`config.mk`:
```
export PLATFORM = asap7
export DESIGN_NAME = return_stack
export DESIGN_NICKNAME = d
export VERILOG_FILES = /design/src/rtl/return_stack_pkg.sv /design/src/rtl/return_stack_lifo_storage.sv /design/src/rtl/return_stack.sv
export SDC_FILE = /design/constraint.sdc
export NUM_CORES = 1
export LEC_CHECK = 0
export ABC_CLOCK_PERIOD_IN_PS = 630
export BUFFER_PORTS_ARGS = -buffer_cell BUFx2_ASAP7_75t_R
export CAP_MARGIN = 20
export CORE_MARGIN = 2
export CORE_UTILIZATION = 45
export CORNER = TC
export DETAILED_ROUTE_END_ITERATION = 12
export HOLD_SLACK_MARGIN = 6.0
export SLEW_MARGIN = 20
export SYNTH_ARGS = -nofsm -noshare
export SYNTH_HDL_FRONTEND = slang
export SYNTH_SLANG_ARGS = --single-unit
```
`constraint.sdc`:
```
# times in ps, capacitances in fF
create_clock -name clk -period 630 [get_ports clk]
set_input_delay 31.5 -clock clk [delete_from_list [all_inputs] [get_ports clk]]
set_output_delay 31.5 -clock clk [all_outputs]
set_load 0.5 [all_outputs]
```
`src/rtl/return_stack_pkg.sv`:
```
// Shared constants and helpers for the return-address stack.
// The overflow-policy encodings and the count-width rule live here so both RTL and users agree on them.
package return_stack_pkg;

    localparam int OVF_REJECT = 0;
    localparam int OVF_WRAP   = 1;

    // Width needed to hold a count from 0 up to and including depth.
    function automatic int count_width(input int depth);
        return $clog2(depth + 1);
    endfunction

endpackage

```
`src/rtl/return_stack_lifo_storage.sv`:
```
// Register array behind the return stack: one synchronous write port, one asynchronous read port.
// Contents are undefined until written; validity is tracked by the stack's count.
module lifo_storage #(
    parameter int WIDTH = 8,
    parameter int DEPTH = 8,
    parameter int AW    = $clog2(DEPTH)
) (
    input  logic             clk,
    input  logic             we,
    input  logic [AW-1:0]    waddr,
    input  logic [WIDTH-1:0] wdata,
    input  logic [AW-1:0]    raddr,
    output logic [WIDTH-1:0] rdata
);

    logic [WIDTH-1:0] mem_q [DEPTH];

    // NOTE: the array has no reset on purpose; an empty stack never exposes it, and leaving it out keeps it a plain register file.
    always_ff @(posedge clk) begin
        if (we) begin
            mem_q[waddr] <= wdata;
        end
    end

    assign rdata = mem_q[raddr];

endmodule

```
`src/rtl/return_stack.sv`:
```
// Parametrised return-address stack for the CALL/RET path: pointer, count, sticky error flags and control.
// top/count/empty/full are combinational from state, so a RET sees the return address without a cycle of delay.
module return_stack
    import return_stack_pkg::*;
#(
    parameter int WIDTH      = 8,
    parameter int DEPTH      = 8,
    parameter int RET_OFFSET = 0,
    parameter int OVF_MODE   = OVF_REJECT,
    parameter int CW         = count_width(DEPTH)
) (
    input  logic             clk,
    input  logic             reset,
    input  logic             push,
    input  logic             pop,
    input  logic [WIDTH-1:0] push_data,
    input  logic             clr_err,
    output logic [WIDTH-1:0] top,
    output logic [CW-1:0]    count,
    output logic             empty,
    output logic             full,
    output logic             overflow,
    output logic             underflow
);

    localparam int AW = $clog2(DEPTH);

    logic [AW-1:0]    wp_q, wp_d;
    logic [CW-1:0]    count_q, count_d;
    logic             overflow_q, overflow_d;
    logic             underflow_q, underflow_d;

    logic [AW-1:0]    wp_next, wp_prev, waddr;
    logic [WIDTH-1:0] store_val, rdata;
    logic             is_empty, is_full, we, ovf_evt, unf_evt;

    // Explicit wrap so non-power-of-2 depths never index past the array.
    assign wp_next   = (wp_q == AW'(DEPTH - 1)) ? '0 : wp_q + 1'b1;
    assign wp_prev   = (wp_q == '0) ? AW'(DEPTH - 1) : wp_q - 1'b1;
    assign store_val = push_data + WIDTH'(RET_OFFSET);
    assign is_empty  = (count_q == '0);
    assign is_full   = (count_q == CW'(DEPTH));

    // NOTE: every signal gets a default before the case so no path leaves one unassigned and infers a latch.
    always_comb begin
        wp_d    = wp_q;
        count_d = count_q;
        we      = 1'b0;
        waddr   = wp_q;
        ovf_evt = 1'b0;
        unf_evt = 1'b0;
        case ({push, pop})
            2'b10: begin
                if (!is_full) begin
                    we      = 1'b1;
                    wp_d    = wp_next;
                    count_d = count_q + 1'b1;
                end else begin
                    ovf_evt = 1'b1;
                    if (OVF_MODE == OVF_WRAP) begin
                        we   = 1'b1;
                        wp_d = wp_next;
                    end
                end
            end
            2'b01: begin
                if (!is_empty) begin
                    wp_d    = wp_prev;
                    count_d = count_q - 1'b1;
                end else begin
                    unf_evt = 1'b1;
                end
            end
            2'b11: begin
                // Simultaneous CALL/RET replaces the top in place; on an empty stack only the push survives.
                if (!is_empty) begin
                    we    = 1'b1;
                    waddr = wp_prev;
                end else begin
                    unf_evt = 1'b1;
                    we      = 1'b1;
                    wp_d    = wp_next;
                    count_d = CW'(1);
                end
            end
            default: ;
        endcase
        overflow_d  = ovf_evt | (overflow_q & ~clr_err);
        underflow_d = unf_evt | (underflow_q & ~clr_err);
    end

    // NOTE: state registers use non-blocking assignments so every flop samples pre-edge values.
    always_ff @(posedge clk or negedge reset) begin
        if (!reset) begin
            wp_q        <= '0;
            count_q     <= '0;
            overflow_q  <= 1'b0;
            underflow_q <= 1'b0;
        end else begin
            wp_q        <= wp_d;
            count_q     <= count_d;
            overflow_q  <= overflow_d;
            underflow_q <= underflow_d;
        end
    end

    lifo_storage #(
        .WIDTH (WIDTH),
        .DEPTH (DEPTH),
        .AW    (AW)
    ) u_storage (
        .clk   (clk),
        .we    (we),
        .waddr (waddr),
        .wdata (store_val),
        .raddr (wp_prev),
        .rdata (rdata)
    );

    assign top       = is_empty ? '0 : rdata;
    assign count     = count_q;
    assign empty     = is_empty;
    assign full      = is_full;
    assign overflow  = overflow_q;
    assign underflow = underflow_q;

endmodule

```
==> metrics.cfg, run 1 <==
[outcome]
status = complete, no violations

[floorplan]
die_h_um = 15.0
row_count = 39
pin_count = 29
core_area_sq_um = 114
dieArea_sq_um = 224
start_util_pct = 47.2
die_x_um = 15.0

[detailed_routing]
ant_nets = 0
dr.pass1.iters = 3
routed-via-count = 3725
wl_per_cell_um = 2.25
drt_wl_total_mm = 1.18
drtIter0Drc = 94
vias_per_cell = 7.12
drc_errors = 0

[place]
place_hpwl_um = 858
io_buffer_count = 28
placed_cell_area_sq_um = 56.6
placedCellCount = 495
gp_congestion = 0.568

[critical_path]
r2r-start = wp_q[0]
critPathMaxStageDelay_ps = 117
crit_path_end_kind = primary output
crit_type = register to primary output
critPathRequiredTime_ps = 599
worstReg2RegEnd = u_storage.mem_q[5][4]
regToRegSetupSlack_ps = 231
path_depth = 6
crit_buf_inv = 2
crit_slowest_cell = DFFASRHQNx1
endpoint = top[6]
crit_fanout = 15
reg2regPathDepth = 6
cpLargestDelayFamily = flip-flops
crit_chain = INVx1, NAND2x1, OA222x2, AO221x1, AOI21x1, BUFx2
crit_start = wp_q[1]
start_kind = register
arrival_ps = 429

[cells_and_area]
final_cells = 523
area_growth_pct = 9.40
final_common_cell = DFFHQNx1
design_area_sq_um = 59.1
layout.nets = 456
layout-drive-gt1-share_pct = 35.7
num_antenna_cells = 0
final_cell_mix = DFFHQNx1 (64), NAND2x1 (54), OA21x2 (44), BUFx2 (44), INVx1 (40)

[cts]
cts_tree = built
cts_buffers = 9
cts_root_buf = BUFx4
cts_resized = 0
ctsLongestPathBuffers = 2
cts.reportedPaths.clkPinSlew_ps = 23
cts_sinks = 73
insertion_delay_ps = 64
h-tree-depth = 3

[flow_run]
max_cap_violations = 0

[yosys]
yosysUniqueCellTypes = 41
avgSynthCellArea_sq_um = 0.135
synthArstFlopShare_pct = 12.3
synth_seq_cells = 73
ys_warn_count = 1
syn-cell-area_sq_um = 54.0
ys_seq_area_share_pct = 40.9
synthFlopType = DFFHQNx1
syn_inst = 399

[timing]
fin_crit_ps = 461
finalSetupTns_ps = 0
rsz0062_at_grt = false
tightest_slew_ps = 174
hold_viol_final = 0
fmax_mhz = 2170
relSlewSlack_pct = 45.6
fin_worst_skew_ps = 4.11
setup_viol = 0
final.period_utilization_pct = 73.2
slew_viol_final = 0

[global_routing]
gr-total-overflow = 0
grt_pass1_vias = 3357
grt_max_degree = 25
grt_pass1_wl_mm = 1.81
track_usage_pct = 6.39

[pwr]
comb_power_share_pct = 49.2
power_switching_uw = 273
ir_drop_mv = 4.87
p_seq_share_pct = 40.0
power_frac_clock_pct = 10.8
powerDensity_nw_per_um2 = 12800
p_int_uw = 485
total_power_uw = 758
switching_share_pct = 36.0
p_leak_uw = 0.0447

[min_path]
hold_path_class = input pin to register

-- repair_timing --
action                                 CTS  global route
hold buffers                            12             2
setup buffers                            0             0
endpoints found under the hold margin   36             7
-- sequential cells by signal, summed over array words and instances (netlist names) --
name	flops
overflow	1
count	4
wp_q	3
underflow	1
u_storage.mem_q	64
-- cells in the mapped netlist, types with 6 or more instances --
cell type | n | area, sq um
DFFHQNx1 | 64 | 18.7
NAND2x1 | 54 | 4.72
OA21x2 | 44 | 4.49
INVx1 | 40 | 1.75
AO21x1 | 38 | 3.32
AND3x1 | 25 | 2.19
AND2x2 | 15 | 1.31
AOI21x1 | 10 | 1.17
AO21x2 | 9 | 0.919
DFFASRHQNx1 | 9 | 3.41
OA211x2 | 9 | 1.05
AO221x1 | 8 | 1.17
AO22x1 | 7 | 0.919
BUFx3 | 7 | 0.612
BUFx6f | 6 | 0.875
-- worst min-delay path by stage --
stage,slack [ps],to,start,cells after the start
6_report,9,underflow,pop,2
5_1_grt,6,count[2],reset,4
4_1_cts,6,u_storage.mem_q[4][3],push_data[3],2
3_5_place_dp,34,underflow,reset,1
3_3_place_gp,34,overflow,reset,1
2_1_floorplan,10,count[0],reset,0
-- worst reg2reg max path, stage by stage (launching register included) --
cell and delay (ps):
DFFASRHQNx1 56, BUFx3 43, INVx1 71, NAND2x1 59
OAI21x1 60, NAND2x1 63, OA21x2 35
-- metal layers --
layer	up-vias	routed length [um]	GRT usage, %
M7	-	0	0
M6	0	0	0
M3	175	557	12.0
M4	36	89	2.44
M2	2061	504	15.2
M1	1453	-	-
M5	0	24	1.50
-- through the flow --
step	setup WS (ps)	hold WS [ps]	util [%]
2_1_floorplan	313	10.3	-
3_3_place_gp	246	34.4	49.5
3_5_place_dp	238	34.4	49.5
4_1_cts	172	6.07	51.5
5_1_grt	151	6.09	51.7
6_report	169	8.57	51.7
-- area by class of cell --
class / count / area, sq um
Fill cell: 650 / 55.2
Multi-Input combinational cell: 265 / 27.9
Sequential cell: 73 / 22.1
Timing Repair Buffer: 43 / 3.15
Tap cell: 78 / 2.27
Inverter: 41 / 1.84
Clock buffer: 14 / 1.41
Tie cell: 9 / 0.394
-- logic make-up after synthesis --
family,after synthesis,synth area share [%]
fa+ha+maj,1,0.378
xor+xnor,3,0.918
buf+inv,60,7.32
other cells,1,0.0810
simple gates,115,19.8
compound gates,146,30.7
flops,73,40.9
-- power groups by stage --
stage,Sequential (uW),Combinational (uW),Clock [uW]
after floorplan,290,337,0
after global placement,310,370,0
after detailed placement,309,372,0
after CTS,303,374,83.2
after global routing,308,393,87.4
final,303,373,82.0
(Power assumes the default switching activity.)
==> run 2, diff against run 1 <==
--- a/config.mk
+++ b/config.mk
@@ -5,7 +5,7 @@
 export SDC_FILE = /design/constraint.sdc
 export NUM_CORES = 1
 export LEC_CHECK = 0
-export ABC_CLOCK_PERIOD_IN_PS = 630
+export ABC_CLOCK_PERIOD_IN_PS = 450
 export BUFFER_PORTS_ARGS = -buffer_cell BUFx2_ASAP7_75t_R
 export CAP_MARGIN = 20
 export CORE_MARGIN = 2
==> constraint.sdc (replaced) <==
# times in ps, capacitances in fF
create_clock -name clk -period 450 [get_ports clk]
set_input_delay 22.5 -clock clk [delete_from_list [all_inputs] [get_ports clk]]
set_output_delay 22.5 -clock clk [all_outputs]
set_load 0.5 [all_outputs]
==> run 2 against run 1 <==
  * Clock-buffer cell count shrank 1
  * Power grew 41%
  * Non-clock buffer count grew 10
  * Hold slack gained 1.7 ps
  * Sequential share of layout area shrank 0.55 points
  * Routed wire length shrank 3.5%
  * Register-to-register slack lost 130 ps
  * Clock skew grew 1.4 ps
  * Die area is the same
==> metrics.cfg, run 2 (same netlist as run 1, synthesis figures left out) <==
[global_routing]
grt_pass1_vias = 3444
grt_max_degree = 19
grt_pass1_wl_mm = 1.79
gr-total-overflow = 0
track_usage_pct = 6.27

[timing]
final.period_utilization_pct = 85.4
fin_crit_ps = 384
hold_slack_ps = 10.2
fmax_mhz = 2600
fin_worst_skew_ps = 5.53
slew_viol_final = 0
tightest_slew_ps = 138
hold_viol_final = 0
rsz0062_at_grt = false
setup_viol = 0
relSlewSlack_pct = 56.9
finalSetupTns_ps = 0

[detailed_routing]
drt_wl_total_mm = 1.14
drtIter0Drc = 72
dr.pass1.iters = 4
wl_per_cell_um = 2.13
drc_errors = 0
routed-via-count = 3740
vias_per_cell = 7.00
ant_nets = 0

[floorplan]
die_h_um = 15.0
start_util_pct = 47.2
dieArea_sq_um = 224
row_count = 39
core_area_sq_um = 114
die_x_um = 15.0
pin_count = 29

[cts]
cts_resized = 0
cts_hold_buf = 17
cts_setup_buffers = 0
cts.reportedPaths.clkPinSlew_ps = 25
h-tree-depth = 3
cts_buffers = 9
cts_tree = built
ctsLongestPathBuffers = 2
insertion_delay_ps = 64
cts_sinks = 73
cts_root_buf = BUFx4

[pwr]
comb_power_share_pct = 51.1
p_seq_share_pct = 37.6
powerDensity_nw_per_um2 = 17900
p_int_uw = 688
total_power_uw = 1070
power_switching_uw = 383
switching_share_pct = 35.8
power_frac_clock_pct = 11.2
ir_drop_mv = 6.79
p_leak_uw = 0.0457

[critical_path]
arrival_ps = 362
crit_path_end_kind = primary output
critPathRequiredTime_ps = 428
start_kind = register
crit_fanout = 15
crit_type = register to primary output

[cells_and_area]
area_growth_pct = 11.0
largest_reg_flops = 64
utilization_pct = 52.5
layout-drive-gt1-share_pct = 37.3
layout.nets = 466
final_common_cell = DFFHQNx1
final_cell_mix = DFFHQNx1 (64), NAND2x1 (54), BUFx2 (51)
regMostFlops = u_storage.mem_q
num_antenna_cells = 0

[flow_run]
max_cap_violations = 0

[place]
io_buffer_count = 28
place_hpwl_um = 816
gp_congestion = 0.587

[outcome]
status = complete, no violations

[min_path]
hold_path_class = input pin to register

==> run 2: cell type report <==
cell class / count / area [sq um]
clock buffer: 13 / 1.34
clock inverter: 2 / 0.175
fill: 627 / 54.3
inverter: 41 / 1.84
multi-input combinational: 265 / 27.9
sequential: 73 / 22.1
tap: 78 / 2.27
tie: 9 / 0.394
timing repair buffer: 53 / 3.94
==> run 2: power by group through the flow <==
stage / Combinational [uW] / Sequential (uW) / Clock (uW)
final: 547 / 403 / 120
after global routing: 579 / 408 / 129
after CTS: 553 / 403 / 122
after detailed placement: 547 / 412 / 0
after global placement: 546 / 412 / 0
after floorplan: 472 / 406 / 0
==> run 2: path summary, 6_finish.rpt <==
kind                                             from  depth (start not counted)  slack [ps]               endpoint
min in group asynchronous                       reset                          5          18                wp_q[0]
max in group asynchronous                       reset                          5         410                wp_q[2]
worst min register to register  u_storage.mem_q[0][0]                          2          65  u_storage.mem_q[0][0]
worst max-delay path                          wp_q[1]                          7          66                 top[4]
worst min-delay path                     push_data[6]                          3          10  u_storage.mem_q[2][6]
worst max register to register               count[1]                          7         100  u_storage.mem_q[1][5]
==> run 2: critical path, stage by stage, from the launching register on <==
cell,delay [ps]
DFFASRHQNx1,56
BUFx3,35
INVx1,50
NAND2x1,46
OA222x2,42
AO221x1,33
AOI21x1,12
BUFx2,22
==> run 2: metrics by stage <==
| stage | instances | area, sq um | setup slack (ps) |
|---|---|---|---|
| 6_report | 534 | 60.0 | 65.7 |
| 3_5_place_dp | 499 | 57.0 | 99.3 |
| 5_1_grt | 534 | 60.0 | 47.3 |
| 2_1_floorplan | 407 | 54.3 | 133 |
| 3_3_place_gp | 499 | 57.0 | 105 |
| 4_1_cts | 531 | 59.7 | 66.1 |
==> run 2: layer usage <==
layer	wire, um	track usage (%)
M6	0	0
M7	0	0
M4	71	2.06
M2	464	13.8
M5	33	2.26
M3	567	12.4
==> run 3, diff against run 2 <==
--- a/config.mk
+++ b/config.mk
@@ -13,7 +13,10 @@
 export CORNER = TC
 export DETAILED_ROUTE_END_ITERATION = 12
 export HOLD_SLACK_MARGIN = 6.0
+export RECOVER_POWER = 25
 export SLEW_MARGIN = 20
 export SYNTH_ARGS = -nofsm -noshare
 export SYNTH_HDL_FRONTEND = slang
+export SYNTH_HIERARCHICAL = 1
+export SYNTH_MINIMUM_KEEP_SIZE = 0
 export SYNTH_SLANG_ARGS = --single-unit
==> run 3 against run 2 <==
  * Combinational power rose by 22%
  * Synthesized cell count rose by 4.3%
  * Sequential share of layout area increased by 0.063 points
  * Maximum frequency fell by 8.1%
  * Sequential power up 7.4%
  * Critical path type unchanged
  * Critical endpoint is now top[3]
  * Largest cell class unchanged
  * Highest routed layer unchanged
==> metrics.cfg, run 3 <==
[outcome]
status = complete, no violations

[detailed_routing]
drt_wl_total_mm = 1.01
dr_wl_m3_um = 474
routed-via-count = 3542
wl_per_cell_um = 1.82
drtIter0Drc = 101
vias_per_cell = 6.42
routed.top_layer = M5
drc_errors = 0
wl_m4_um = 45
ant_nets = 0
dr.pass1.iters = 4
wl_m2_um = 457

[cells_and_area]
area_growth_pct = 10.0
layout-drive-gt1-share_pct = 33.9
regMostFlops = u_storage/mem_q
final_cell_mix = DFFHQNx1 (64), NAND2x1 (60), BUFx2 (51)
largest_reg_flops = 64
final_common_cell = DFFHQNx1
fillers = 644
utilization_pct = 50.8
num_antenna_cells = 0
layout.nets = 481

[pwr]
switching_share_pct = 34.8
comb_power_share_pct = 53.8
power_switching_uw = 434
p_int_uw = 813
p_leak_uw = 0.0465
ir_drop_mv = 8.05
power_frac_clock_pct = 11.5
powerDensity_nw_per_um2 = 20800
p_seq_share_pct = 34.7

[floorplan]
core_area_sq_um = 118
dieArea_sq_um = 225
pin_count = 29
row_count = 40
die_h_um = 15.0
die_x_um = 15.0
start_util_pct = 46.2

[critical_path]
arrival_ps = 396
regToRegSetupSlack_ps = 69
crit_fanout = 70
critPathRequiredTime_ps = 428
r2r-start = count[1]
endpoint = top[3]
crit_type = register to primary output
reg2regPathDepth = 10
worstReg2RegEnd = u_storage/mem_q[6][6]
crit_start = wp_q[0]
crit_path_end_kind = primary output
start_kind = register

[timing]
setup_viol = 0
finalSetupTns_ps = 0
fin_crit_ps = 418
rsz0062_at_grt = false
relSlewSlack_pct = 52.3
worst_slack_ps = 31.7
fmax_mhz = 2390
hold_viol_final = 0
fin_worst_skew_ps = 3.47
slew_viol_final = 0
tightest_slew_ps = 153
final.period_utilization_pct = 93.0

[cts]
h-tree-depth = 3
ctsLongestPathBuffers = 2
cts_root_buf = BUFx4
insertion_delay_ps = 63
cts_sinks = 73
cts_buffers = 9
cts_tree = built
cts_setup_buffers = 0
cts.reportedPaths.clkPinSlew_ps = 25

[yosys]
syn-cell-area_sq_um = 54.4
yosysUniqueCellTypes = 35
ys_warn_count = 33
synth_seq_cells = 73
synth_top_area_share_pct = 34.3
yosysMostFrequentCell = DFFHQNx1
synthArstFlopShare_pct = 12.3
ys_top_cells_by_area = DFFHQNx1 (34%), NAND2x1 (9.6%), NOR2x1 (7.6%)
syn_inst = 416
yosys-top-cells-count = DFFHQNx1 (64), NAND2x1 (60), NOR2x1 (47)
synthFlopType = DFFHQNx1
ys_seq_area_share_pct = 40.6
avgSynthCellArea_sq_um = 0.131
synth_top_area_cell = DFFHQNx1

[global_routing]
grt_pass1_wl_mm = 1.60
grt_max_degree = 71
track_usage_pct = 5.51
gr-total-overflow = 0
grt_pass1_vias = 3213

[place]
dpl_worst_slack_ps = 68.5
place_hpwl_um = 695
io_buffer_count = 28
gp_congestion = 0.515

[min_path]
holdPathStages = 3
hold_path_class = input pin to register

[flow_run]
max_cap_violations = 0

run 3: changes by cell type after synthesis, sizes merged, moves of 9 or more:
cell,delta
OR4,+9
OA211,+23
AOI21,-10
OA21,-15
AND3,-21
NOR2,+41
run 3: power by group through the flow:
stage          logic (uW)  registers (uW)  clock network, uW
4_1_cts               678             434                145
3_3_place_gp          670             442                  0
6_report              670             433                143
2_1_floorplan         586             443                  0
5_1_grt               709             440                152
3_5_place_dp          672             442                  0
run 3: through the flow:
stage | instance area, sq um | std cells | hold WS, ps | total power, uW
after global routing | 59.9 | 552 | 6.15 | 1300
after global placement | 56.5 | 517 | 24.8 | 1110
final | 59.9 | 552 | 8.17 | 1250
after detailed placement | 56.5 | 517 | 25.5 | 1110
after CTS | 59.7 | 550 | 6.45 | 1260
after floorplan | 54.7 | 424 | 1.34 | 1030
run 3: logic make-up after synthesis:
| kind of cell | Yosys count | share of synthesized area, % |
|---|---|---|
| adder cells (fa/ha/maj) | 1 | 0.375 |
| flip-flops | 73 | 40.6 |
| XOR/XNOR | 9 | 2.68 |
| AND/OR/NAND/NOR | 146 | 24.3 |
| AO/OA/AOI/OAI | 112 | 21.1 |
| other | 1 | 0.0804 |
| buffers and inverters | 74 | 10.9 |
run 3: how the worst min path moves through the flow:
stage	slack, ps	from	end
2_1_floorplan	1	reset	count[0]
3_3_place_gp	25	reset	count[3]
3_5_place_dp	25	reset	count[3]
4_1_cts	6	push_data[2]	u_storage/mem_q[3][2]
5_1_grt	6	push_data[6]	u_storage/mem_q[5][6]
6_report	8	push_data[6]	u_storage/mem_q[5][6]
run 3: worst max-delay path, cell delays in order, from the launching register on:
cell and delay, ps:
DFFASRHQNx1 64, BUFx10 40, XNOR2x2 50, INVx1 14, NOR2x1 31, OA211x2 51
OR4x1 38, AND2x2 21, BUFx2 19
run 3: area by class of cell:
type                       instances  area, sq um  area share (%)
multi-input combinational        268         26.4            44.0
sequential                        73         22.1            36.9
timing repair buffer              57         4.53            7.58
tap                               80         2.33            3.90
inverter                          49         2.22            3.70
clock buffer                      14         1.76            2.95
tie                                9        0.394           0.658
clock inverter                     2        0.175           0.292
run 3: per-layer routing:
metal / global-route usage [%] / up-vias
M7: 0 / -
M6: 0 / 0
M5: 2.11 / 0
M4: 1.47 / 33
M3: 10.5 / 114
M2: 12.9 / 1937
M1: - / 1458
run 3: repair_timing:
item	in CTS	in global routing
hold buffers	17	2
setup endpoints to repair	0	8
gates resized for setup	0	2
endpoints found under the hold margin	75	2
